**config.mk**
```make
export PLATFORM = asap7
export DESIGN_NAME = bin_gray
export DESIGN_NICKNAME = d
export VERILOG_FILES = /design/src/rtl/bin_gray.sv
export SDC_FILE = /design/constraint.sdc
export NUM_CORES = 1
export LEC_CHECK = 0
export BUFFER_PORTS_ARGS = -buffer_cell BUFx2_ASAP7_75t_R
export CORE_AREA = 1.2 1.2 5.3 5.5
export CORNER = BC
export CTS_CLUSTER_DIAMETER = 40
export DETAILED_ROUTE_END_ITERATION = 10
export DIE_AREA = 0 0 6.5 6.7
export GPL_TIMING_DRIVEN = 0
export RECOVER_POWER = 100
export SLEW_MARGIN = 25
export SYNTH_ARGS = -nofsm -noshare
export SYNTH_HDL_FRONTEND = slang
export SYNTH_SLANG_ARGS = --single-unit
```
**constraint.sdc**
```tcl
# times in ps, capacitances in fF
create_clock -name clk -period 95 [get_ports clk]
set_clock_uncertainty 10 [all_clocks]
set_input_delay 19 -clock clk [delete_from_list [all_inputs] [get_ports clk]]
set_output_delay 19 -clock clk [all_outputs]
set_load 1 [all_outputs]
```
**src/rtl/bin_gray.sv**
```systemverilog
// bin_gray: registered, width-parameterised binary <-> Gray code converter.
//
// Converts one code word per clock. dir selects the direction for each
// sample independently: dir=0 turns a binary word into Gray, dir=1 turns a
// Gray word back into binary. The result appears on gry one cycle after the
// sample, and out_valid is high for that one cycle. Both outputs come
// straight from flops.
//
// Handshake: a sample is taken on every rising clk edge where in_valid=1.
// There is no ready/backpressure. out_valid is high for exactly one cycle
// per accepted sample, and the consumer must take every such pulse. While
// in_valid=0, gry holds its last value and out_valid drops on the next edge.
//
// Optional feature (macro BIN_GRAY_STEP_CHK_EN): adds the output step_err.
// The block remembers the last Gray word produced with dir=0. step_err is
// raised with a new dir=0 result when that result differs from the
// remembered word in more than one bit. dir=1 results never flag and never
// update the remembered word. The first dir=0 result after reset never
// flags.
//
// Ports:
//   clk       in   rising-edge clock
//   rst_n     in   asynchronous active-low reset
//   in_valid  in   sample bn/dir on this edge
//   dir       in   0 = binary-to-Gray, 1 = Gray-to-binary
//   bn        in   [WIDTH-1:0] input code word
//   out_valid out  gry holds a new result this cycle
//   gry       out  [WIDTH-1:0] converted code word
//   step_err  out  (BIN_GRAY_STEP_CHK_EN only) Gray step larger than one bit
module bin_gray #(
  parameter int WIDTH = 4
) (
  input  logic             clk,
  input  logic             rst_n,
  input  logic             in_valid,
  input  logic             dir,
  input  logic [WIDTH-1:0] bn,
  output logic             out_valid,
  output logic [WIDTH-1:0] gry
`ifdef BIN_GRAY_STEP_CHK_EN
  ,
  output logic             step_err
`endif
);

  logic [WIDTH-1:0] b2g;
  logic [WIDTH-1:0] g2b;
  logic [WIDTH-1:0] conv;

  // Binary to Gray: each bit is the XOR of itself and its upper neighbour.
  assign b2g = bn ^ (bn >> 1);

  // Gray to binary: bit i is the XOR of all Gray bits from the MSB down to i.
  // Each bit is written as its own reduction, so there is no chained feedback
  // through the g2b vector.
  for (genvar i = 0; i < WIDTH; i++) begin : g_g2b
    assign g2b[i] = ^bn[WIDTH-1:i];
  end

  assign conv = dir ? g2b : b2g;

  always_ff @(posedge clk or negedge rst_n) begin
    if (!rst_n) begin
      gry       <= '0;
      out_valid <= 1'b0;
    end else begin
      out_valid <= in_valid;
      if (in_valid) begin
        gry <= conv;
      end
    end
  end

`ifdef BIN_GRAY_STEP_CHK_EN
  logic [WIDTH-1:0] hist_q;
  logic             hist_vld_q;
  logic [WIDTH-1:0] diff;
  logic             multi_bit;

  assign diff = b2g ^ hist_q;
  // More than one bit set: clearing the lowest set bit still leaves a bit.
  assign multi_bit = (diff & (diff - {{(WIDTH-1){1'b0}}, 1'b1})) != '0;

  always_ff @(posedge clk or negedge rst_n) begin
    if (!rst_n) begin
      hist_q     <= '0;
      hist_vld_q <= 1'b0;
      step_err   <= 1'b0;
    end else begin
      // step_err lives only in the cycle of the result it describes.
      step_err <= 1'b0;
      if (in_valid && !dir) begin
        step_err   <= hist_vld_q && multi_bit;
        hist_q     <= b2g;
        hist_vld_q <= 1'b1;
      end
    end
  end
`endif

endmodule

```
==> flow_summary.ini, run 1 <==
[outcome]
outcome = finished, violations left
violated_checks = negative setup slack

[routing]
routedLengthm2_um = 30
wl_m4_um = 7
final_antenna_net_count = 0
per_cell_via_count_in_the_routed_design = 3.63
wl_m3_um = 25
detail_route.drc_violations = 0
drt-total-wl_um = 67
drt_pass_1_iters = 1
via_count = 319
detail_route.iter0.violations = 0
wire_per_inst_um = 0.761

[clock_tree]
clock_tree_from_tritoncts = built
insertion_delay_of_the_later_clocked_pin_in_the_worst_skew_pair_ps = 26
cts_num_sinks = 5
clkSlewWorstSetupHoldPaths_ps = 9
cts_buffer_depth = 2
cts_made_buffers = 3
cts.htree.levels = 1
clk_tree_root_cell = BUFx2_ASAP7_75t_R

[placed_design]
post_dp_cell_area_um2 = 6.24
routabilityCongestion = 0.450
buffer_ports.inserted = 12
post-dp-hpwl_um = 55.7
placedCellCount = 76

[sta]
report.final.hold_viol_count = 0
setup_slack_ps = -22.6
slew_at_the_pin_closest_to_its_max_slew_limit_ps = 23.1
finalCriticalPeriod_ps = 118
timing_max_transition_violations_final = 0
max_freq_mhz = 8500
timing.setup.tns_ps = -124
setup_viol = 9
slew-limit-headroom_pct = 92.8
grt_setup_unrepaired = true
final.period_utilization_pct = 124

[synth]
synth_seq_cells = 5
ys.warnings.count = 1
post-synth-top-area-fraction_pct = 45.9
synth_seq_area_share_pct = 45.9
synthesized_area_per_cell_um2 = 0.138
synthesis.area_um2 = 4.13
syn_inst = 30
synthDominantAreaCellType = DFFASRHQNx1_ASAP7_75t_R
synth_cell_type_count = 14
synth.area.top_cells = DFFASRHQNx1_ASAP7_75t_R (46%), XNOR2x1_ASAP7_75t_R (8.5%), XNOR2x2_ASAP7_75t_R (7.8%)

[worst_hold_path]
min-delay-path-class = in2async

[cells_and_area]
drive_above_1_share_pct = 55.2
layout.cell_area.non_filler_um2 = 7.25
flow.area_growth_from_synthesis_pct = 75.6
mostFrequentLayoutCell = BUFx2_ASAP7_75t_R
final_core_utilization_pct = 44.2
most_used_cells_in_the_layout_excluding_fill_and_tap_cells = BUFx2_ASAP7_75t_R (15), BUFx3_ASAP7_75t_R (9), INVx1_ASAP7_75t_R (6), DFFASRHQNx1_ASAP7_75t_R (5), TIEHIx1_ASAP7_75t_R (5)
antennaDiodeCount = 0
fin_nets = 67
fin_cells = 88

[critical_path]
cpMaxStageDelayCell = DFFASRHQNx1_ASAP7_75t_R
cp_data_arrival_time_ps = 89
criticalPathCategory = reg2out
cp_slowest_stage_delay_ps = 42
cell_breakdown_of_the_critical_path = INVx1 -> BUFx3
crit_path_end_kind = primary output
worst_setup_path_start_kind = flip-flop
crit_fanout = 2
crit_required_ps = 66

[die]
num_io_pins = 13
floorplan.die.height_um = 6.70
die_area_um2 = 43.6
floorplan.initialDensity_pct = 25.2
std_cell_rows = 15
core-area_um2 = 16.4
die_width_um = 6.50

[grt]
grt_pass1_wl_um = 125
overflow = 0
grt_pass1_vias = 351
globalRouteTotalUtil_pct = 2.33
largest_net_degree_at_the_start_of_global_routing = 8

[power_and_ir_drop]
power_uw = 255
power_density_nw_per_um2 = 35100
intPower_uw = 186
max-vdd-ir-drop_mv = 8.16
power_frac_comb_pct = 33.9
p_clk_share_pct = 34.1
power.switching_uw = 68.2
total_leakage_power_uw = 0.00367
power.share.switching_pct = 26.8
pwr-share-seq_pct = 32.0

[flow_run]
maxCapViolations = 0
==> logic make-up after synthesis <==
group / synth area share (%)
and+or+nand+nor: 17.3
buffers and inverters: 9.89
DFF: 45.9
AOI/OAI and AO/OA: 9.54
xor gates and xnor gates: 16.3
other: 1.06
==> registers in the layout (all words and copies together), names as in the netlist <==
register	flops
gry	4
out_valid	1
==> worst paths after layout <==
path	startpoint	end	slack, ps	cells after the start
min in group clk	in_valid	out_valid	11	3
min	rst_n	gry[0]	0.2	3
max in group asynchronous	rst_n	gry[2]	63	3
min reg2reg	gry[3]	gry[3]	50	3
max reg2reg	gry[0]	gry[0]	-11	3
max	gry[0]	gry[0]	-23	2
==> cell usage after synthesis, drive strengths merged <==
| library cell | instances |
|---|---|
| OA211 | 1 |
| INV | 7 |
| OA21 | 1 |
| NAND2 | 3 |
| BUF | 1 |
| OR4 | 1 |
| XNOR2 | 4 |
| AND2 | 2 |
| TIEHI | 1 |
| DFFASRHQN | 5 |
| AO21 | 2 |
| NOR2 | 2 |
==> power by group through the flow <==
stage / Clock (uW) / Sequential [uW] / Combinational (uW)
finish: 86.9 / 81.4 / 86.4
global route: 91.5 / 81.9 / 92.5
CTS: 86.2 / 81.5 / 87.3
detailed placement: 0 / 83.7 / 66.5
global placement: 0 / 83.6 / 66.3
floorplan: 0 / 83.1 / 43.2
==> routing by layer <==
metal,GRT usage (%),share of wire [%]
M7,0,0
M6,0,0
M2,4.64,45
M4,0.970,10
M5,1.85,3.0
M3,4.12,37
==> metrics by stage <==
| stage | hold slack (ps) | setup slack, ps |
|---|---|---|
| floorplan | -7.90 | -6.00 |
| global placement | 9.06 | -25.6 |
| detailed placement | 8.96 | -25.3 |
| CTS | 0.656 | -22.5 |
| global route | 0.176 | -26.3 |
| finish | 0.197 | -22.6 |
==> what timing repair did <==
| item | CTS | global route |
|---|---|---|
| setup endpoints to repair | 6 | 9 |
| setup buffers | 4 | 1 |
| hold buffers | 4 | 0 |
| endpoints found under the hold margin | 6 | 0 |
| gates resized for setup | 5 | 0 |
| pin swaps | 3 | 0 |
==> cell type report <==
| type | instances | area, um2 |
|---|---|---|
| buffer | 1 | 0.262 |
| clock buffer | 4 | 0.292 |
| fill | 90 | 9.16 |
| inverter | 7 | 0.335 |
| multi-input combinational | 16 | 1.78 |
| sequential | 5 | 1.90 |
| tap | 30 | 0.875 |
| tie | 5 | 0.219 |
| timing repair buffer | 20 | 1.59 |
==> critical path, delay by kind of cell, from the launching register on <==
family | cells | cell delay [ps]
DFF | 1 | 42
buffers and inverters | 2 | 21
No activity file was read; power rests on OpenSTA's default activity.
==> run 2, diff against run 1 <==
==> constraint.sdc (replaced) <==
# times in ps, capacitances in fF
create_clock -name clk -period 108 [get_ports clk]
set_clock_uncertainty 10 [all_clocks]
set_input_delay 21.6 -clock clk [delete_from_list [all_inputs] [get_ports clk]]
set_output_delay 21.6 -clock clk [all_outputs]
set_load 1 [all_outputs]
==> flow_summary.ini, run 2 (same netlist as run 1, synthesis figures left out) <==
[sta]
final.period_utilization_pct = 111
timing.setup.tns_ps = -54.9
finalCriticalPeriod_ps = 120
setup_viol = 6
slew-limit-headroom_pct = 92.7
report.final.hold_viol_count = 0
slew_at_the_pin_closest_to_its_max_slew_limit_ps = 23.3
grt_setup_unrepaired = true
timing_max_transition_violations_final = 0
setup_slack_ps = -12.2
max_freq_mhz = 8320

[routing]
detail_route.iter0.violations = 7
per_cell_via_count_in_the_routed_design = 3.58
wl_m4_um = 12
via_count = 319
wire_per_inst_um = 0.753
final_antenna_net_count = 0
routedLengthm2_um = 29
drt_pass_1_iters = 2
detail_route.drc_violations = 0
wl_m3_um = 22
drt-total-wl_um = 67

[die]
floorplan.initialDensity_pct = 25.2
num_io_pins = 13
die_width_um = 6.50
std_cell_rows = 15
core-area_um2 = 16.4
floorplan.die.height_um = 6.70
die_area_um2 = 43.6

[grt]
grt_pass1_wl_um = 106
globalRouteTotalUtil_pct = 2.24
largest_net_degree_at_the_start_of_global_routing = 8
overflow = 0
grt_pass1_vias = 271

[clock_tree]
cts.htree.levels = 1
clkSlewWorstSetupHoldPaths_ps = 9
insertion_delay_of_the_later_clocked_pin_in_the_worst_skew_pair_ps = 26
cts_made_buffers = 3
cts_num_sinks = 5
clk_tree_root_cell = BUFx2_ASAP7_75t_R
cts_buffer_depth = 2
clock_tree_from_tritoncts = built

[power_and_ir_drop]
power.switching_uw = 59.4
pwr-share-seq_pct = 32.1
max-vdd-ir-drop_mv = 6.01
power.share.switching_pct = 26.6
total_leakage_power_uw = 0.00353
power_frac_comb_pct = 33.9
power_density_nw_per_um2 = 31200
intPower_uw = 164
p_clk_share_pct = 34.0

[cells_and_area]
flow.area_growth_from_synthesis_pct = 73.5
most_used_cells_in_the_layout_excluding_fill_and_tap_cells = BUFx2_ASAP7_75t_R (16), BUFx3_ASAP7_75t_R (9), INVx1_ASAP7_75t_R (6), DFFASRHQNx1_ASAP7_75t_R (5), TIEHIx1_ASAP7_75t_R (5)
layout.cell_area.non_filler_um2 = 7.16
fin_cells = 89
top_regs = gry: 4 flops, out_valid: 1 flops
largest_reg_flops = 4
largest-register = gry
fin_nets = 68
drive_above_1_share_pct = 55.9
antennaDiodeCount = 0
nFillCells = 88
mostFrequentLayoutCell = BUFx2_ASAP7_75t_R

[critical_path]
worst_r2r_startpoint = gry[2]
criticalPathCategory = reg2out
cell_breakdown_of_the_critical_path = INVx1 -> BUFx3
cp_data_arrival_time_ps = 89
worstRegToRegCells = 4
worst_setup_path_start_kind = flip-flop
crit_required_ps = 76
cpMaxStageDelayCell = DFFASRHQNx1_ASAP7_75t_R
cp_slowest_stage_delay_ps = 42
crit_fanout = 2
crit_path_end_kind = primary output
critPathLaunch = gry[0]

[placed_design]
place_worst_setup_slack_ps = -16.5
post-dp-hpwl_um = 56.9
post_dp_cell_area_um2 = 6.08
placedCellCount = 76
routabilityCongestion = 0.446
buffer_ports.inserted = 12

[flow_run]
maxCapViolations = 0

[outcome]
outcome = finished, violations left
violated_checks = negative setup slack

[worst_hold_path]
min-delay-path-class = in2async
## run 2: cell types whose count changed in the layout (fill, tap and decap cells not counted)
cell                 delta
BUFx12f_ASAP7_75t_R     -1
BUFx2_ASAP7_75t_R       +1
BUFx4f_ASAP7_75t_R      +1
INVx2_ASAP7_75t_R       +1
INVx3_ASAP7_75t_R       -1
## run 2: timing repair
item / in CTS / in global routing
hold buffers: 4 / 0
endpoints found under the setup margin: 5 / 6
endpoints found under the hold margin: 6 / 0
pin swaps: 1 / 0
resized for setup: 5 / 0
gates cloned: 0 / 0
setup buffers: 4 / 1
## run 2: layer usage
layer | GRT usage, % | vias to the layer above | share of wire (%)
M6 | 0 | 0 | 0
M4 | 2.62 | 6 | 18
M3 | 2.90 | 20 | 33
M1 | - | 138 | -
M7 | 0 | - | 0
M5 | 1.85 | 0 | 6.0
M2 | 4.13 | 155 | 43
## run 2: stage by stage
step	util (%)	hold WS (ps)	power, uW
final	43.6	2.45	223
after global routing	43.6	1.77	233
after CTS	43.2	2.56	223
after detailed placement	37.1	11.8	129
after global placement	37.1	11.8	129
after floorplan	-	-5.30	109
## run 2: power by group through the flow
stage	Clock [uW]	Combinational [uW]	Sequential, uW
after detailed placement	0	55.7	73.6
after floorplan	0	35.7	73.1
after global routing	81.3	79.6	72.1
after global placement	0	55.6	73.6
after CTS	76.9	74.3	71.6
final	75.8	75.6	71.6
## run 2: area by class of cell
class	instances	area, um2	area share [%]
plain buffers	1	0.117	1.63
tie cells	5	0.219	3.05
multi-input cells	16	1.78	24.8
repair buffers	21	1.66	23.2
clock buffers	4	0.292	4.07
flip-flops and latches	5	1.90	26.5
well taps	30	0.875	12.2
inverters	7	0.321	4.48
## run 2: worst paths after layout
check,endpoint,slack [ps]
setup / recovery,gry[0],-12
hold / removal,gry[0],2
setup reg to reg,gry[2],-3
hold reg to reg,gry[3],50
max in group asynchronous,out_valid,74
min in group clk,out_valid,11
## run 2: worst max-delay path, delay by kind of cell, from the launching register on
family	cells	cell delay, ps
flops	1	42
buf+inv	2	21
==> run 3, diff against run 2 <==
--- a/config.mk
+++ b/config.mk
@@ -6,12 +6,13 @@
 export NUM_CORES = 1
 export LEC_CHECK = 0
 export BUFFER_PORTS_ARGS = -buffer_cell BUFx2_ASAP7_75t_R
-export CORE_AREA = 1.2 1.2 5.3 5.5
+export CORE_AREA = 0.8 0.8 4.9 5.1
 export CORNER = BC
 export CTS_CLUSTER_DIAMETER = 40
 export DETAILED_ROUTE_END_ITERATION = 10
-export DIE_AREA = 0 0 6.5 6.7
+export DIE_AREA = 0 0 5.7 5.9
 export GPL_TIMING_DRIVEN = 0
+export PLACE_DENSITY = 0.59
 export RECOVER_POWER = 100
 export SLEW_MARGIN = 25
 export SYNTH_ARGS = -nofsm -noshare
==> flow_summary.ini, run 3 (same netlist as run 1, synthesis figures left out) <==
[routing]
wl_m3_um = 29
wl_m4_um = 10
final_antenna_net_count = 0
drt_pass_1_iters = 1
via_count = 325
wire_per_inst_um = 0.787
detail_route.drc_violations = 0
per_cell_via_count_in_the_routed_design = 3.65
drt-total-wl_um = 70
detail_route.iter0.violations = 0
routedLengthm2_um = 26

[cells_and_area]
drive_above_1_share_pct = 55.9
antennaDiodeCount = 0
fin_cells = 89
fin_nets = 68
top_regs = gry: 4 flops, out_valid: 1 flops
nFillCells = 99
flow.area_growth_from_synthesis_pct = 73.9
final-seq-area_um2 = 1.90
largest_reg_flops = 4
multiInputGateArea_um2 = 1.78
mostFrequentLayoutCell = BUFx2_ASAP7_75t_R
largest-register = gry
final_core_utilization_pct = 43.7
most_used_cells_in_the_layout_excluding_fill_and_tap_cells = BUFx2_ASAP7_75t_R (15), BUFx3_ASAP7_75t_R (10), INVx1_ASAP7_75t_R (6), DFFASRHQNx1_ASAP7_75t_R (5), TIEHIx1_ASAP7_75t_R (5)

[power_and_ir_drop]
max-vdd-ir-drop_mv = 6.20
power_density_nw_per_um2 = 31300
power_uw = 224
total_leakage_power_uw = 0.00355

[placed_design]
placedCellCount = 76
routabilityCongestion = 0.459
buffer_ports.inserted = 12
post-dp-hpwl_um = 54.4

[outcome]
outcome = finished, violations left
violated_checks = negative setup slack

[clock_tree]
cts_made_buffers = 3
clk_tree_root_cell = BUFx2_ASAP7_75t_R
cts.htree.levels = 1
clock_tree_from_tritoncts = built
cts_buffer_depth = 2
cts_num_sinks = 5
insertion_delay_of_the_later_clocked_pin_in_the_worst_skew_pair_ps = 26
clkSlewWorstSetupHoldPaths_ps = 9

[critical_path]
worst_setup_path_start_kind = flip-flop
cp_data_arrival_time_ps = 89
cell_breakdown_of_the_critical_path = INVx1 -> BUFx3
cp_slowest_stage_delay_ps = 42
criticalPathCategory = reg2out
crit_fanout = 2
cpMaxStageDelayCell = DFFASRHQNx1_ASAP7_75t_R
crit_path_end_kind = primary output
critPathLaunch = gry[1]
worst_r2r_startpoint = gry[2]
crit_required_ps = 76

[sta]
final.period_utilization_pct = 111
finalCriticalPeriod_ps = 120
setup_viol = 6
finalHoldWorstSlack_ps = 2.77
slew_at_the_pin_closest_to_its_max_slew_limit_ps = 23.9
slew-limit-headroom_pct = 92.5
timing_max_transition_violations_final = 0
setup_slack_ps = -12.3
grt_setup_unrepaired = true
report.final.hold_viol_count = 0
max_freq_mhz = 8310

[grt]
overflow = 0
grt_pass1_vias = 329
grt.m3_usage_pct = 4.83
globalRouteTotalUtil_pct = 2.98
globalRoutem4Util_pct = 2.34
grt_pass1_wl_um = 117
use_m2_pct = 4.92
gr-max-usage-layer = M2
largest_net_degree_at_the_start_of_global_routing = 8

[die]
std_cell_rows = 15
die_area_um2 = 33.6
core-area_um2 = 16.4
floorplan.die.height_um = 5.90
num_io_pins = 13
floorplan.initialDensity_pct = 25.2
die_width_um = 5.70

[worst_hold_path]
min-delay-path-class = in2async

[flow_run]
maxCapViolations = 0
-- run 3: timing repair --
| action | CTS | global route |
|---|---|---|
| pin swaps | 0 | 2 |
| hold buffers | 4 | 0 |
| gates resized for setup | 5 | 0 |
| hold endpoints to repair | 6 | 0 |
| setup buffers | 4 | 2 |
| setup endpoints to repair | 5 | 6 |
-- run 3: worst paths after layout --
path                              to  depth (start not counted)  slack [ps]
max in group asynchronous     gry[3]                          3          74
max                           gry[1]                          2         -12
min reg2reg                   gry[1]                          3          50
min in group clk           out_valid                          3          11
max reg2reg                   gry[2]                          4          -3
min                           gry[2]                          3           3
-- run 3: stage by stage --
step	TNS, ps	area [um2]	worst slack, ps
6_report	-57.8	7.17	-12.3
5_1_grt	-78.4	7.17	-15.8
4_1_cts	-55.7	7.09	-12.6
3_5_place_dp	-27.7	6.08	-16.5
3_3_place_gp	-27.2	6.08	-16.2
2_1_floorplan	0	4.33	1.16
-- run 3: worst max-delay path: cells and delay by family (launching register included) --
| kind | cells | cell delay, ps |
|---|---|---|
| buffers and inverters | 2 | 21 |
| DFF | 1 | 42 |
-- run 3: cell type report --
type	count	area share [%]
tie	5	3.05
sequential	5	26.4
clock buffer	4	4.07
buffer	1	1.63
timing repair buffer	21	23.4
tap	30	12.2
inverter	7	4.47
multi-input combinational	16	24.8
-- run 3: per-layer routing --
layer / part of all wire (%) / vias up
M7: 0 / -
M2: 37 / 165
M6: 0 / 0
M3: 41 / 18
M1: - / 136
M5: 5.7 / 0
M4: 14 / 6
-- run 3: where the power goes --
group / total [uW] / internal, uW / leakage [uW] / switching, uW
Combinational: 76.4 / 47.4 / 0.00278 / 29.0
Sequential: 71.7 / 68.2 / 0.000596 / 3.50
Clock: 76.2 / 48.5 / 0.000174 / 27.8
